[config.mk]
export PLATFORM = asap7
export DESIGN_NAME = fpmul_stream_adapter
export DESIGN_NICKNAME = d
export VERILOG_FILES = /design/src/rtl/fpmul_pkg.sv /design/src/rtl/fpmul_res_fifo.sv /design/src/rtl/fpmul_stream_adapter.sv
export SDC_FILE = /design/constraint.sdc
export NUM_CORES = 1
export LEC_CHECK = 0
export ABC_AREA = 1
export CORE_UTILIZATION = 50
export CORNER = BC
export CTS_CLUSTER_DIAMETER = 8
export CTS_CLUSTER_SIZE = 10
export DETAILED_ROUTE_END_ITERATION = 16
export DONT_BUFFER_PORTS = 1
export GPL_ROUTABILITY_DRIVEN = 0
export GPL_TIMING_DRIVEN = 0
export PLACE_DENSITY = 0.71
export REMOVE_ABC_BUFFERS = 1
export SLEW_MARGIN = 40
export SYNTH_ARGS = -nofsm -noshare
export SYNTH_HDL_FRONTEND = slang
export SYNTH_HIERARCHICAL = 1
export SYNTH_MINIMUM_KEEP_SIZE = 0
export SYNTH_SLANG_ARGS = --single-unit
[constraint.sdc]
# times in ps, capacitances in fF
create_clock -name CLK -period 330 [get_ports CLK]
set_input_delay 82.5 -clock CLK [delete_from_list [all_inputs] [get_ports CLK]]
set_output_delay 82.5 -clock CLK [all_outputs]
set_load 2 [all_outputs]
[src/rtl/fpmul_pkg.sv]
// fpmul_pkg: FP32 field constants, exception flag type and flag decode shared by the multiplier adapter
package fpmul_pkg;
    localparam int EXP_MSB = 30;
    localparam int EXP_LSB = 23;
    localparam int MAN_MSB = 22;

    typedef struct packed {
        logic nan;
        logic inf;
        logic zero;
    } fp_flags_t;

    function automatic fp_flags_t fp_decode(input logic [31:0] v);
        logic emax;
        logic mnz;
        emax = &v[EXP_MSB:EXP_LSB];
        mnz  = |v[MAN_MSB:0];
        return '{nan: emax & mnz, inf: emax & ~mnz, zero: ~|v[EXP_MSB:0]};
    endfunction
endpackage

[src/rtl/fpmul_res_fifo.sv]
// fpmul_res_fifo: synchronous result FIFO with a registered head entry and occupancy count
// Ports: CLK, RESET (async active-low), push/din write side, pop read side,
//        occ occupancy (one bit wider than the pointers), head oldest entry (registered).
module fpmul_res_fifo
    import fpmul_pkg::*;
#(
    parameter int DEPTH = 8,
    parameter int W     = 36
) (
    input  logic                   CLK,
    input  logic                   RESET,
    input  logic                   push,
    input  logic [W-1:0]           din,
    input  logic                   pop,
    output logic [$clog2(DEPTH):0] occ,
    output logic [W-1:0]           head
);
    localparam int AW = $clog2(DEPTH);
    localparam logic [AW:0] ONE = 1;

    logic [W-1:0]  mem [DEPTH];
    logic [AW-1:0] wptr, rptr, rnext;

    assign rnext = rptr + 1'b1;

    always_ff @(posedge CLK)
        if (push) mem[wptr] <= din;

    // head mirrors mem[rptr]: it takes din when the write lands in the head slot,
    // otherwise the next stored entry on a pop
    always_ff @(posedge CLK or negedge RESET)
        if (!RESET) begin
            wptr <= '0;
            rptr <= '0;
            occ  <= '0;
            head <= '0;
        end else begin
            if (push) wptr <= wptr + 1'b1;
            if (pop) rptr <= rnext;
            occ <= occ + {{AW{1'b0}}, push} - {{AW{1'b0}}, pop};
            if (push && (occ == '0 || (pop && occ == ONE))) head <= din;
            else if (pop && occ > ONE) head <= mem[rnext];
        end
endmodule

[src/rtl/fpmul_stream_adapter.sv]
// fpmul_stream_adapter: valid/ready wrapper around the fixed-latency FP32 multiplier with credit-checked result FIFO
// Ports: CLK, RESET (async active-low); IVAL/IRDY/IA/IB/IID operand input; MACT/MTAG/MA/MB multiplier issue;
//        MRDY/MTAGI/MR multiplier result; OVAL/ORDY/ORES/OID result output; OCNT occupancy; ERR sticky error.
// Define FPMUL_EXC_FLAGS_EN to add OFLG = {nan, inf, zero} stored with each result.
module fpmul_stream_adapter
    import fpmul_pkg::*;
#(
    parameter int DEPTH = 8,
    parameter int LAT   = 3,
    parameter int IDW   = 4
) (
    input  logic                   CLK,
    input  logic                   RESET,
    input  logic                   IVAL,
    output logic                   IRDY,
    input  logic [31:0]            IA,
    input  logic [31:0]            IB,
    input  logic [IDW-1:0]         IID,
    output logic                   MACT,
    output logic                   MTAG,
    output logic [31:0]            MA,
    output logic [31:0]            MB,
    input  logic                   MRDY,
    input  logic                   MTAGI,
    input  logic [31:0]            MR,
    output logic                   OVAL,
    input  logic                   ORDY,
    output logic [31:0]            ORES,
    output logic [IDW-1:0]         OID,
    output logic [$clog2(DEPTH):0] OCNT,
    output logic                   ERR
`ifdef FPMUL_EXC_FLAGS_EN
    ,
    output logic [2:0]             OFLG
`endif
);
    localparam int CW = $clog2(DEPTH) + 1;
    localparam int BW = $clog2(LAT + 2);
    localparam logic [CW:0]   LIM = (CW+1)'(DEPTH);
    localparam logic [BW-1:0] BLK = BW'(LAT + 1);

    typedef struct packed {
        logic [31:0]    res;
        logic [IDW-1:0] id;
`ifdef FPMUL_EXC_FLAGS_EN
        fp_flags_t      flg;
`endif
    } entry_t;

    entry_t         din, head;
    logic [CW-1:0]  infl;
    logic [CW:0]    used;
    logic [BW-1:0]  blank;
    logic [LAT:0]   pv;
    logic [IDW-1:0] pid [LAT+1];
    logic [IDW-1:0] mid;
    logic           acc, rdy, mat, pop, full, push, err_set;

    // credits: every accepted op owns a FIFO slot until it is captured or declared lost
    assign used    = {1'b0, OCNT} + {1'b0, infl};
    assign IRDY    = (blank == '0) && (used < LIM);
    assign acc     = IVAL & IRDY;
    assign rdy     = MRDY & (blank == '0);
    assign mat     = pv[LAT];
    assign OVAL    = OCNT != '0;
    assign pop     = OVAL & ORDY;
    assign full    = OCNT == LIM[CW-1:0];
    assign push    = rdy & mat & ~(full & ~pop);
    assign err_set = (rdy & (~mat | ~MTAGI | (full & ~pop))) | (mat & ~rdy);
    assign MTAG    = MACT;

    assign din.res = MR;
    assign din.id  = pid[LAT];
    assign ORES    = head.res;
    assign OID     = head.id;
`ifdef FPMUL_EXC_FLAGS_EN
    assign din.flg = fp_decode(MR);
    assign OFLG    = head.flg;
`endif

    // pv/pid follow MACT/mid one cycle behind, so pv[LAT] lines up with the MRDY cycle
    always_ff @(posedge CLK or negedge RESET)
        if (!RESET) begin
            MACT  <= 1'b0;
            MA    <= '0;
            MB    <= '0;
            mid   <= '0;
            pv    <= '0;
            for (int i = 0; i <= LAT; i++) pid[i] <= '0;
            infl  <= '0;
            blank <= BLK;
            ERR   <= 1'b0;
        end else begin
            MACT <= acc;
            if (acc) begin
                MA  <= IA;
                MB  <= IB;
                mid <= IID;
            end
            pv     <= {pv[LAT-1:0], MACT};
            pid[0] <= mid;
            for (int i = 1; i <= LAT; i++) pid[i] <= pid[i-1];
            infl <= infl + {{(CW-1){1'b0}}, acc} - {{(CW-1){1'b0}}, mat};
            if (blank != '0) blank <= blank - 1'b1;
            ERR <= ERR | err_set;
        end

    fpmul_res_fifo #(.DEPTH(DEPTH), .W($bits(entry_t))) u_fifo (
        .CLK  (CLK),
        .RESET(RESET),
        .push (push),
        .din  (din),
        .pop  (pop),
        .occ  (OCNT),
        .head (head)
    );
endmodule
## Yosys cells after proc, flatten, opt, wreduce, memory -nomap -nowiden

Memories as Yosys holds them, arrays and structs flattened.
Index checks and enable logic that the tools add are counted.

| cells by class | value |
|---|---|
| reduce and logical (&&, ||, !) cells | 10 |
| divide/modulo/power cells | 0 |
| multiply operators | 0 |
| multiplexer cells | 4 |
| equality and inequality tests | 2 |
| shift-type cells | 0 |
| bitwise gates (word level) | 17 |
| magnitude comparators | 2 |
| add/subtract/negate cells | 8 |

Operators with widths:

| operator | number |
|---|---|
| $mux W36 | 2 |
| $add A4 B1 Y4 | 2 |
| $and A1 B1 Y1 | 8 |
| $sub A4 B1 Y4 | 2 |
| $add A3 B1 Y3 const B | 2 |
| $add A4 B4 Y5 | 1 |
| $lt A5 B4 Y1 const B | 1 |
| $not A1 Y1 | 5 |
| $eq A4 B1 Y1 const B | 1 |
| $eq A4 B4 Y1 const B | 1 |
| $gt A4 B1 Y1 const B | 1 |
| $logic_and A1 B1 Y1 | 4 |
| $logic_not A4 Y1 | 1 |
| $or A1 B1 Y1 | 4 |
| $reduce_bool A4 Y1 | 1 |
| $logic_not A3 Y1 | 1 |
| $reduce_bool A3 Y1 | 1 |
| $sub A3 B1 Y3 const B | 1 |
| $mux W1 | 2 |
| $reduce_bool A2 Y1 | 1 |
| $logic_or A1 B1 Y1 | 1 |

| storage, ports and cells | value |
|---|---|
| word-level logic and storage cells | 60 |
| input port bits | 106 |
| register bits | 143 |
| memory bits (read-only) | 0 |
| bits in writable memories | 288 |
| output and inout bits | 109 |
| latch bits | 0 |
| memories kept | 1 |

Memory list:

| memory | depth | bits a word | read ports | clocked after Yosys merged registers in | wr ports | RTL line | text |
|---|---|---|---|---|---|---|---|
| u_fifo.mem | 8 | 36 | 1 | 0 | 1 | fpmul_res_fifo.sv:21 | `logic [W-1:0] mem [DEPTH];` |

## Depth between registers and ports, before layout

Gate-level depths: netlist of run 1.

| depth | value |
|---|---|
| depth in word-level cells | 8 |
| depth in mapped cells | 14 |
| mapped depth without buffers | 10 |

## Modules after synthesis

Netlist of run 1, hierarchy kept.

Modules (own cells, without submodules):

| module | cells each | area each (um^2) | times used |
|---|---|---|---|
| fpmul_res_fifo | 1792 | 236.386 | 1 |
| fpmul_stream_adapter | 396 | 61.994 | 1 |

## Worst setup path before layout of run 1

No wires, ideal clock.

| path | value |
|---|---|
| kind | flip-flop to flip-flop |
| start | register u_fifo.occ[1] |
| end | register u_fifo.head[25] |
| buffers on the path | 4 |
| slack | 44.3 ps |
| cell stages (with the launch flop) | 14 |
| setup time | 15.3 ps |
| arrival time | 270.4 ps |
| clock period less this slack | 285.7 ps |
| cell sequence | DFFASRHQNx1 BUFx2 INVx1 OR5x1 NAND3x1 INVx1 BUFx3 OAI21x1 BUFx3 NOR2x1 NOR2x2 BUFx4f AOI21x1 OAI21x1 |

| between the ends | value |
|---|---|
| cells in the longest elaborated chain, start to end | 8 |
| elaborated cells on any way between the ends | 16 |
| classes of those cells | order compare (1); eq/ne (2); mux (1); bitwise (5); reduce/logical (7) |

RTL lines:

| element | RTL line | text |
|---|---|---|
| start, declared | fpmul_res_fifo.sv:15 | `output logic [$clog2(DEPTH):0] occ,` |
| start signal, assigned | fpmul_res_fifo.sv:40 | `occ <= occ + {{AW{1'b0}}, push} - {{AW{1'b0}}, pop};` |
| $reduce_bool A4 Y1 | fpmul_stream_adapter.sv:65 | `assign OVAL = OCNT != '0;` |
| $and A1 B1 Y1 | fpmul_stream_adapter.sv:66 | `assign pop = OVAL & ORDY;` |
| $not A1 Y1 | fpmul_stream_adapter.sv:68 | `assign push = rdy & mat & ~(full & ~pop);` |
| $and A1 B1 Y1 * | fpmul_stream_adapter.sv:68 |  |
| $not A1 Y1 * | fpmul_stream_adapter.sv:68 |  |
| $and A1 B1 Y1 * | fpmul_stream_adapter.sv:68 |  |
| named net push | fpmul_stream_adapter.sv:57 | `logic acc, rdy, mat, pop, full, push, err_set;` |
| $logic_and A1 B1 Y1 * | fpmul_res_fifo.sv:41 | `if (push && (occ == '0 \|\| (pop && occ == ONE))) head <= din;` |
| $mux W36 or $reduce_bool A2 Y1 (tied branches) | n/a |  |
| end signal, assigned | fpmul_res_fifo.sv:41 |  |
| end signal, assigned | fpmul_res_fifo.sv:42 | `else if (pop && occ > ONE) head <= mem[rnext];` |
| end, declared | fpmul_res_fifo.sv:16 | `output logic [W-1:0] head` |

Mark *: on every way through the listed nets, which the timed path passes. The rest lies on a longest branch.
A chain may end at the register's enable or synchronous reset.

## Worst setup path after layout of run 1

| path | value |
|---|---|
| start | register u_fifo.rptr[0] |
| end | register u_fifo.head[27] |

| between the ends | value |
|---|---|
| cells in the longest elaborated chain, start to end | 4 |

RTL lines:

| element | RTL line | text |
|---|---|---|
| start, declared | fpmul_res_fifo.sv:22 | `logic [AW-1:0] wptr, rptr, rnext;` |
| start signal, assigned | fpmul_res_fifo.sv:39 | `if (pop) rptr <= rnext;` |
| $add A3 B1 Y3 | fpmul_res_fifo.sv:24 | `assign rnext = rptr + 1'b1;` |
| $mem_v2 Z8 W36 | n/a |  |
| $mux W36 | fpmul_res_fifo.sv:42 |  |
| $mux W36 | fpmul_res_fifo.sv:41 |  |

No other way between the ends. The select of a mux whose other input is x is not followed.

==> results.json, run 1 <==
{
  "io_buffers": 0,
  "first_global_vias": 17500,
  "multi_input_area_sq_um": 135,
  "hold_violations": 0,
  "fin_crit_ps": 319,
  "wirelength_mm": 6.18,
  "worstPathMaxFanout": 18,
  "worstHoldPathType": "in -> reg",
  "grt_usage_pct": 10.6,
  "yosys_register_bits": 431,
  "pwr-share-comb_pct": 43.7,
  "critPathKind": "reg -> reg",
  "ys_warn_count": 33,
  "maxSlewHeadroom_pct": 50.4,
  "p_switching_uw": 4130,
  "overflow": 0,
  "routedWlPerCell_microns": 2.41,
  "slew_viol_final": 0,
  "wl_m2_mm": 2.33,
  "whs_ps": 7.86,
  "drc": 0,
  "nFillCells": 2788,
  "h-tree-depth": 2,
  "nets": 2458,
  "end_kind": "flip-flop",
  "crit_arrival_ps": 374,
  "die_w_microns": 26.4,
  "cts_tree": "built",
  "hold_depth": 1,
  "cap_violations": 0,
  "synth_compound_area_share_pct": 23.4,
  "ctsRootBufferMaster": "BUFx8",
  "max_freq_mhz": 3130,
  "start_util_pct": 50.4,
  "mappedNetlistArea_sq_um": 298,
  "syn_avg_cell_area_sq_um": 0.136,
  "cts.clk_slew.worst_paths_ps": 10,
  "netlist-cell-type-count": 35,
  "post-route-period-util_pct": 96.7,
  "pin_count": 215,
  "wl_m4_microns": 793,
  "tightestPinTransition_ps": 159,
  "reg2reg_depth": 13,
  "seqCellArea_sq_um": 138,
  "synthSimpleGateAreaFrac_pct": 21.0,
  "synth_xor_area_share_pct": 0.753,
  "synthAdderAreaFrac_pct": 0.137,
  "clock_sinks": 431,
  "die-area_sq_um": 698,
  "grt_max_degree": 94,
  "via_per_inst": 7.27,
  "synth_comb_area_leader": "compound AO/OA/AOI/OAI gates",
  "finClkSkew_ps": 7.53,
  "diodes": 0,
  "m3_length_mm": 2.89,
  "power_frac_clock_pct": 20.1,
  "placed_cells": 2441,
  "drive_gt1_share_pct": 22.5,
  "ys_seq_area_share_pct": 46.3,
  "utilization_pct": 56.8,
  "intPower_uw": 7320,
  "rsz0062_at_grt": "false",
  "first_iter_violations": 364,
  "die_h_microns": 26.4,
  "ir_drop_mv": 9.62,
  "cts-buffers-inserted": 49,
  "top_layer": "M5",
  "grt_pass1_wl_mm": 9.51,
  "netlist_instances": 2188,
  "hpwl_mm": 4.14,
  "antenna_left": 0,
  "final_cell_mix": "288 x DFFHQNx1, 287 x INVx1, 279 x NOR2x1, 273 x NAND2x1, 206 x OA21x2",
  "stdcell_count": 2568,
  "rows": 90,
  "core-area_sq_um": 592,
  "startpoint_type": "flip-flop",
  "setup_violations": 0,
  "final_common_cell": "DFFHQNx1",
  "vias": 18700,
  "power_frac_seq_pct": 36.1,
  "outcome": "complete, no violations",
  "p_leak_uw": 0.208,
  "total_power_uw": 11500,
  "dr.pass1.iters": 4,
  "syn2layout_area_growth_pct": 12.7,
  "netSwitchingFraction_pct": 36.1,
  "cts_buffer_depth": 3,
  "insertion_delay_ps": 74,
  "critPathRequiredTime_ps": 385,
  "power_density_nw_per_um2": 34100
}
## power by group through the flow
stage	registers (uW)	clock network (uW)	logic [uW]
after global routing	4180	2390	5230
after CTS	4140	2320	4930
after global placement	4260	0	4680
after detailed placement	4220	0	4860
final	4140	2300	5010
after floorplan	4190	0	4190
## state kept, by name, summed over array words and instances (netlist names)
name,cells
MA,32
MB,32
u_fifo/occ,4
MACT,1
pv,4
ERR,1
pid,12
din,4
mid,4
u_fifo/rptr,3
u_fifo/mem,288
u_fifo/head,36
infl,4
u_fifo/wptr,3
blank,3
## critical path, cell delays in order, from the launching register on
cell and delay, ps:
DFFASRHQNx1 45, BUFx6f 19, BUFx6f 17, NAND2x2 12, BUFx16f 20, BUFx16f 18, INVx5 16, BUFx16f 23
BUFx16f 21, NOR2x2 18, BUFx6f 18, AND2x2 19, OAI21x1 8, OAI21x1 9
## cell usage after synthesis (all sizes together)
cell type,number,area [sq um]
NAND3,4,0.773
XNOR2,5,0.802
DFFASRHQN,143,54.2
BUF,132,12.1
OR4,1,0.102
FA,2,0.408
XOR2,9,1.44
AND2,36,3.15
OAI22,14,2.04
OA21,206,21.0
OAI21,90,10.5
AO21,198,18.2
NAND2,285,25.4
DFFHQN,288,84.0
INV,296,13.0
AOI22,35,5.10
AND3,3,0.277
NOR2,285,25.3
TIEHI,2,0.0875
OR5,1,0.117
NOR3,46,7.51
AOI21,100,11.7
AOI211,7,1.22
## through the flow
step | instance area [sq um] | worst slack (ps) | setup TNS (ps)
after global placement | 298 | -432 | -55692
after floorplan | 292 | -224 | -27631
final | 336 | 11.0 | 0
after detailed placement | 314 | -94.6 | -5548
after global routing | 336 | 4.74 | 0
after CTS | 334 | 0.524 | 0
## per-layer routing
layer,track usage (%),up-vias
M7,0,-
M3,21.2,1059
M4,4.74,154
M2,24.0,10400
M6,0,0
M5,2.16,0
M1,-,7111
## cell type report
class                      count  share of cell area (%)
timing repair buffer         101                    5.86
inverter                     296                    3.92
tie                          143                    1.86
clock buffer                  86                    5.33
tap                          180                    1.56
clock inverter                 3                   0.108
sequential                   431                    41.1
multi-input combinational   1328                    40.3
## cell families after synthesis
logic type,Yosys count
xor+xnor,14
other cells,2
fa+ha+maj,2
compound gates,650
buf+inv,428
simple gates,661
flops,431
## repair_timing
action / in CTS / in global routing
resized for setup: 5 / 2
gates cloned: 1 / 0
pin swaps: 4 / 4
hold endpoints to repair: 48 / 0
endpoints found under the setup margin: 204 / 69
hold buffers: 4 / 0
setup buffers: 11 / 20
## path summary, 6_finish.rpt
path                                startpoint         endpoint  slack, ps
worst min-delay path                     IA[3]            MA[3]          8
min in group asynchronous                RESET           MA[20]          9
worst max-delay path            u_fifo/rptr[0]  u_fifo/head[27]         11
max in group asynchronous                RESET            MB[5]        244
worst max register to register  u_fifo/rptr[0]  u_fifo/head[27]         11
worst min register to register          pid[9]           pid[5]         27
Power figures use the tool's default switching activity.
==> inputs of run 2 (changes only) <==
BUFFER_PORTS_ARGS = -buffer_cell BUFx2_ASAP7_75t_R   (was default)
DONT_BUFFER_PORTS = default   (was 1)
PLACE_DENSITY = 0.74   (was 0.71)
==> run 2 against run 1 <==
Effect of this change: sequential share of layout area decreased by 1.8 points; combinational power is 6.2% higher; worst setup slack gained 3.6 ps; critical path type unchanged; largest cell class unchanged.
==> results.json, run 2 (synthesized netlist as in run 1, its figures left out) <==
{
  "outcome": "complete, no violations",
  "ir_drop_mv": 9.74,
  "ctsRootBufferMaster": "BUFx8",
  "path_cells": "INVx1 -> INVx1 -> NOR2x1 -> NOR2x1 -> NOR2x2 -> NOR3x2 -> BUFx16f -> BUFx12 -> BUFx12f -> BUFx16f -> BUFx16f -> NOR2x1 -> AO21x2",
  "vias": 19700,
  "wirelength_mm": 6.30,
  "die_h_microns": 26.4,
  "crit_arrival_ps": 370,
  "rows": 90,
  "maxSlewHeadroom_pct": 66.6,
  "routedWlPerCell_microns": 2.28,
  "setup_violations": 0,
  "grt_pass1_wl_mm": 9.88,
  "worstPathMaxFanout": 26,
  "crit_start": "u_fifo/occ[0]",
  "h-tree-depth": 2,
  "via_per_inst": 7.14,
  "worst-path-buf-inv": 7,
  "reg2reg_depth": 13,
  "overflow": 0,
  "power_density_nw_per_um2": 33500,
  "clock_sinks": 431,
  "cts_tree": "built",
  "cap_violations": 0,
  "post-route-period-util_pct": 95.6,
  "first_iter_violations": 257,
  "critPathRequiredTime_ps": 385,
  "r2r-end": "MA[24]",
  "slowest_stage": "DFFASRHQNx1",
  "tightestPinTransition_ps": 107,
  "core-area_sq_um": 592,
  "die-area_sq_um": 698,
  "grt_max_degree": 57,
  "grt_usage_pct": 10.9,
  "hold_violations": 0,
  "final_cell_mix": "288 x INVx1, 288 x DFFHQNx1, 279 x NOR2x1, 273 x NAND2x1, 244 x BUFx2",
  "start_util_pct": 50.4,
  "pre_cts_slack_ps": -108,
  "largest_reg_flops": 288,
  "multi_input_area_sq_um": 135,
  "diodes": 0,
  "r2r-start": "u_fifo/occ[0]",
  "seqCellArea_sq_um": 138,
  "worst_slack_ps": 14.6,
  "end_kind": "flip-flop",
  "cts-buffers-inserted": 49,
  "slew_viol_final": 0,
  "insertion_delay_ps": 77,
  "cts_hold_repair.buffers": 0,
  "crit_family": "buffers and inverters",
  "pin_count": 215,
  "drive_gt1_share_pct": 28.3,
  "antenna_left": 0,
  "ff2ff_setup_slack_ps": 15,
  "nets": 2656,
  "fin_crit_ps": 315,
  "die_w_microns": 26.4,
  "utilization_pct": 59.4,
  "rsz0062_at_grt": "false",
  "slowest_delay_ps": 49,
  "startpoint_type": "flip-flop",
  "dr.pass1.iters": 4,
  "max_freq_mhz": 3170,
  "cts_buffer_depth": 3,
  "regMostFlops": "u_fifo/mem",
  "first_global_vias": 18900,
  "cts.clk_slew.worst_paths_ps": 9,
  "syn2layout_area_growth_pct": 17.7,
  "critPathKind": "reg -> reg",
  "worstHoldPathType": "in -> async",
  "drc": 0,
  "io_buffers": 214,
  "reg.largest.list": "u_fifo/mem (288), u_fifo/head (36)",
  "p_leak_uw": 0.216,
  "finClkSkew_ps": 9.74,
  "nFillCells": 2809,
  "hpwl_mm": 4.38
}
-- run 2: area by class of cell --
| type | instances | share of cell area [%] |
|---|---|---|
| sequential | 431 | 39.3 |
| multi-input combinational | 1328 | 38.5 |
| timing repair buffer | 299 | 9.90 |
| clock buffer | 82 | 5.10 |
| inverter | 296 | 3.74 |
| tie | 143 | 1.78 |
| tap | 180 | 1.49 |
| clock inverter | 3 | 0.0955 |
-- run 2: timing repair --
action                     CTS  global route
setup endpoints to repair  242            23
setup buffers               14             1
resized for setup            2             3
pin swaps                    3             0
gates cloned                 1             0
-- run 2: worst reg2reg max path, stage delays in order (launching register included) --
cell	delay (ps)
DFFASRHQNx1	49
INVx1	19
INVx1	10
NOR2x1	9
NOR2x1	12
NOR2x2	15
NOR3x2	22
BUFx16f	27
BUFx12	34
BUFx12f	21
BUFx16f	25
BUFx16f	27
NOR2x1	14
AO21x2	13
-- run 2: layer usage --
metal  up-vias  wire (microns)  GRT usage [%]
M2       10900            2340           24.7
M4         175             803           4.52
M1        7502               -              -
M6           0               3              0
M5           4             137           2.04
M3        1186            3020           22.2
M7           -               0              0
-- run 2: how the worst max path moves through the flow --
stage / end / slack, ps / cells past startpoint
3_3_place_gp: u_fifo/head[12] / -415 / 6
5_1_grt: u_fifo/head[32] / 4 / 11
2_1_floorplan: u_fifo/head[16] / -224 / 6
4_1_cts: u_fifo/head[31] / 11 / 11
6_report: MA[24] / 15 / 13
3_5_place_dp: u_fifo/head[24] / -108 / 9
-- run 2: stage by stage --
step                      total power [uW]  setup TNS, ps  area, sq um  instances  hold slack [ps]
final                                11800              0          351       2762             15.6
after global routing                 12100              0          351       2762             11.1
after CTS                            11800              0          351       2761             13.6
after detailed placement              9440          -6035          331       2661             31.2
after global placement                9270         -53119          313       2591             31.2
after floorplan                       8380         -27631          292       2197             30.8
-- run 2: power breakdown --
| part | total (uW) | switching (uW) | internal, uW |
|---|---|---|---|
| Clock | 2320 | 845 | 1470 |
| Combinational | 5320 | 2800 | 2520 |
| Sequential | 4140 | 588 | 3550 |
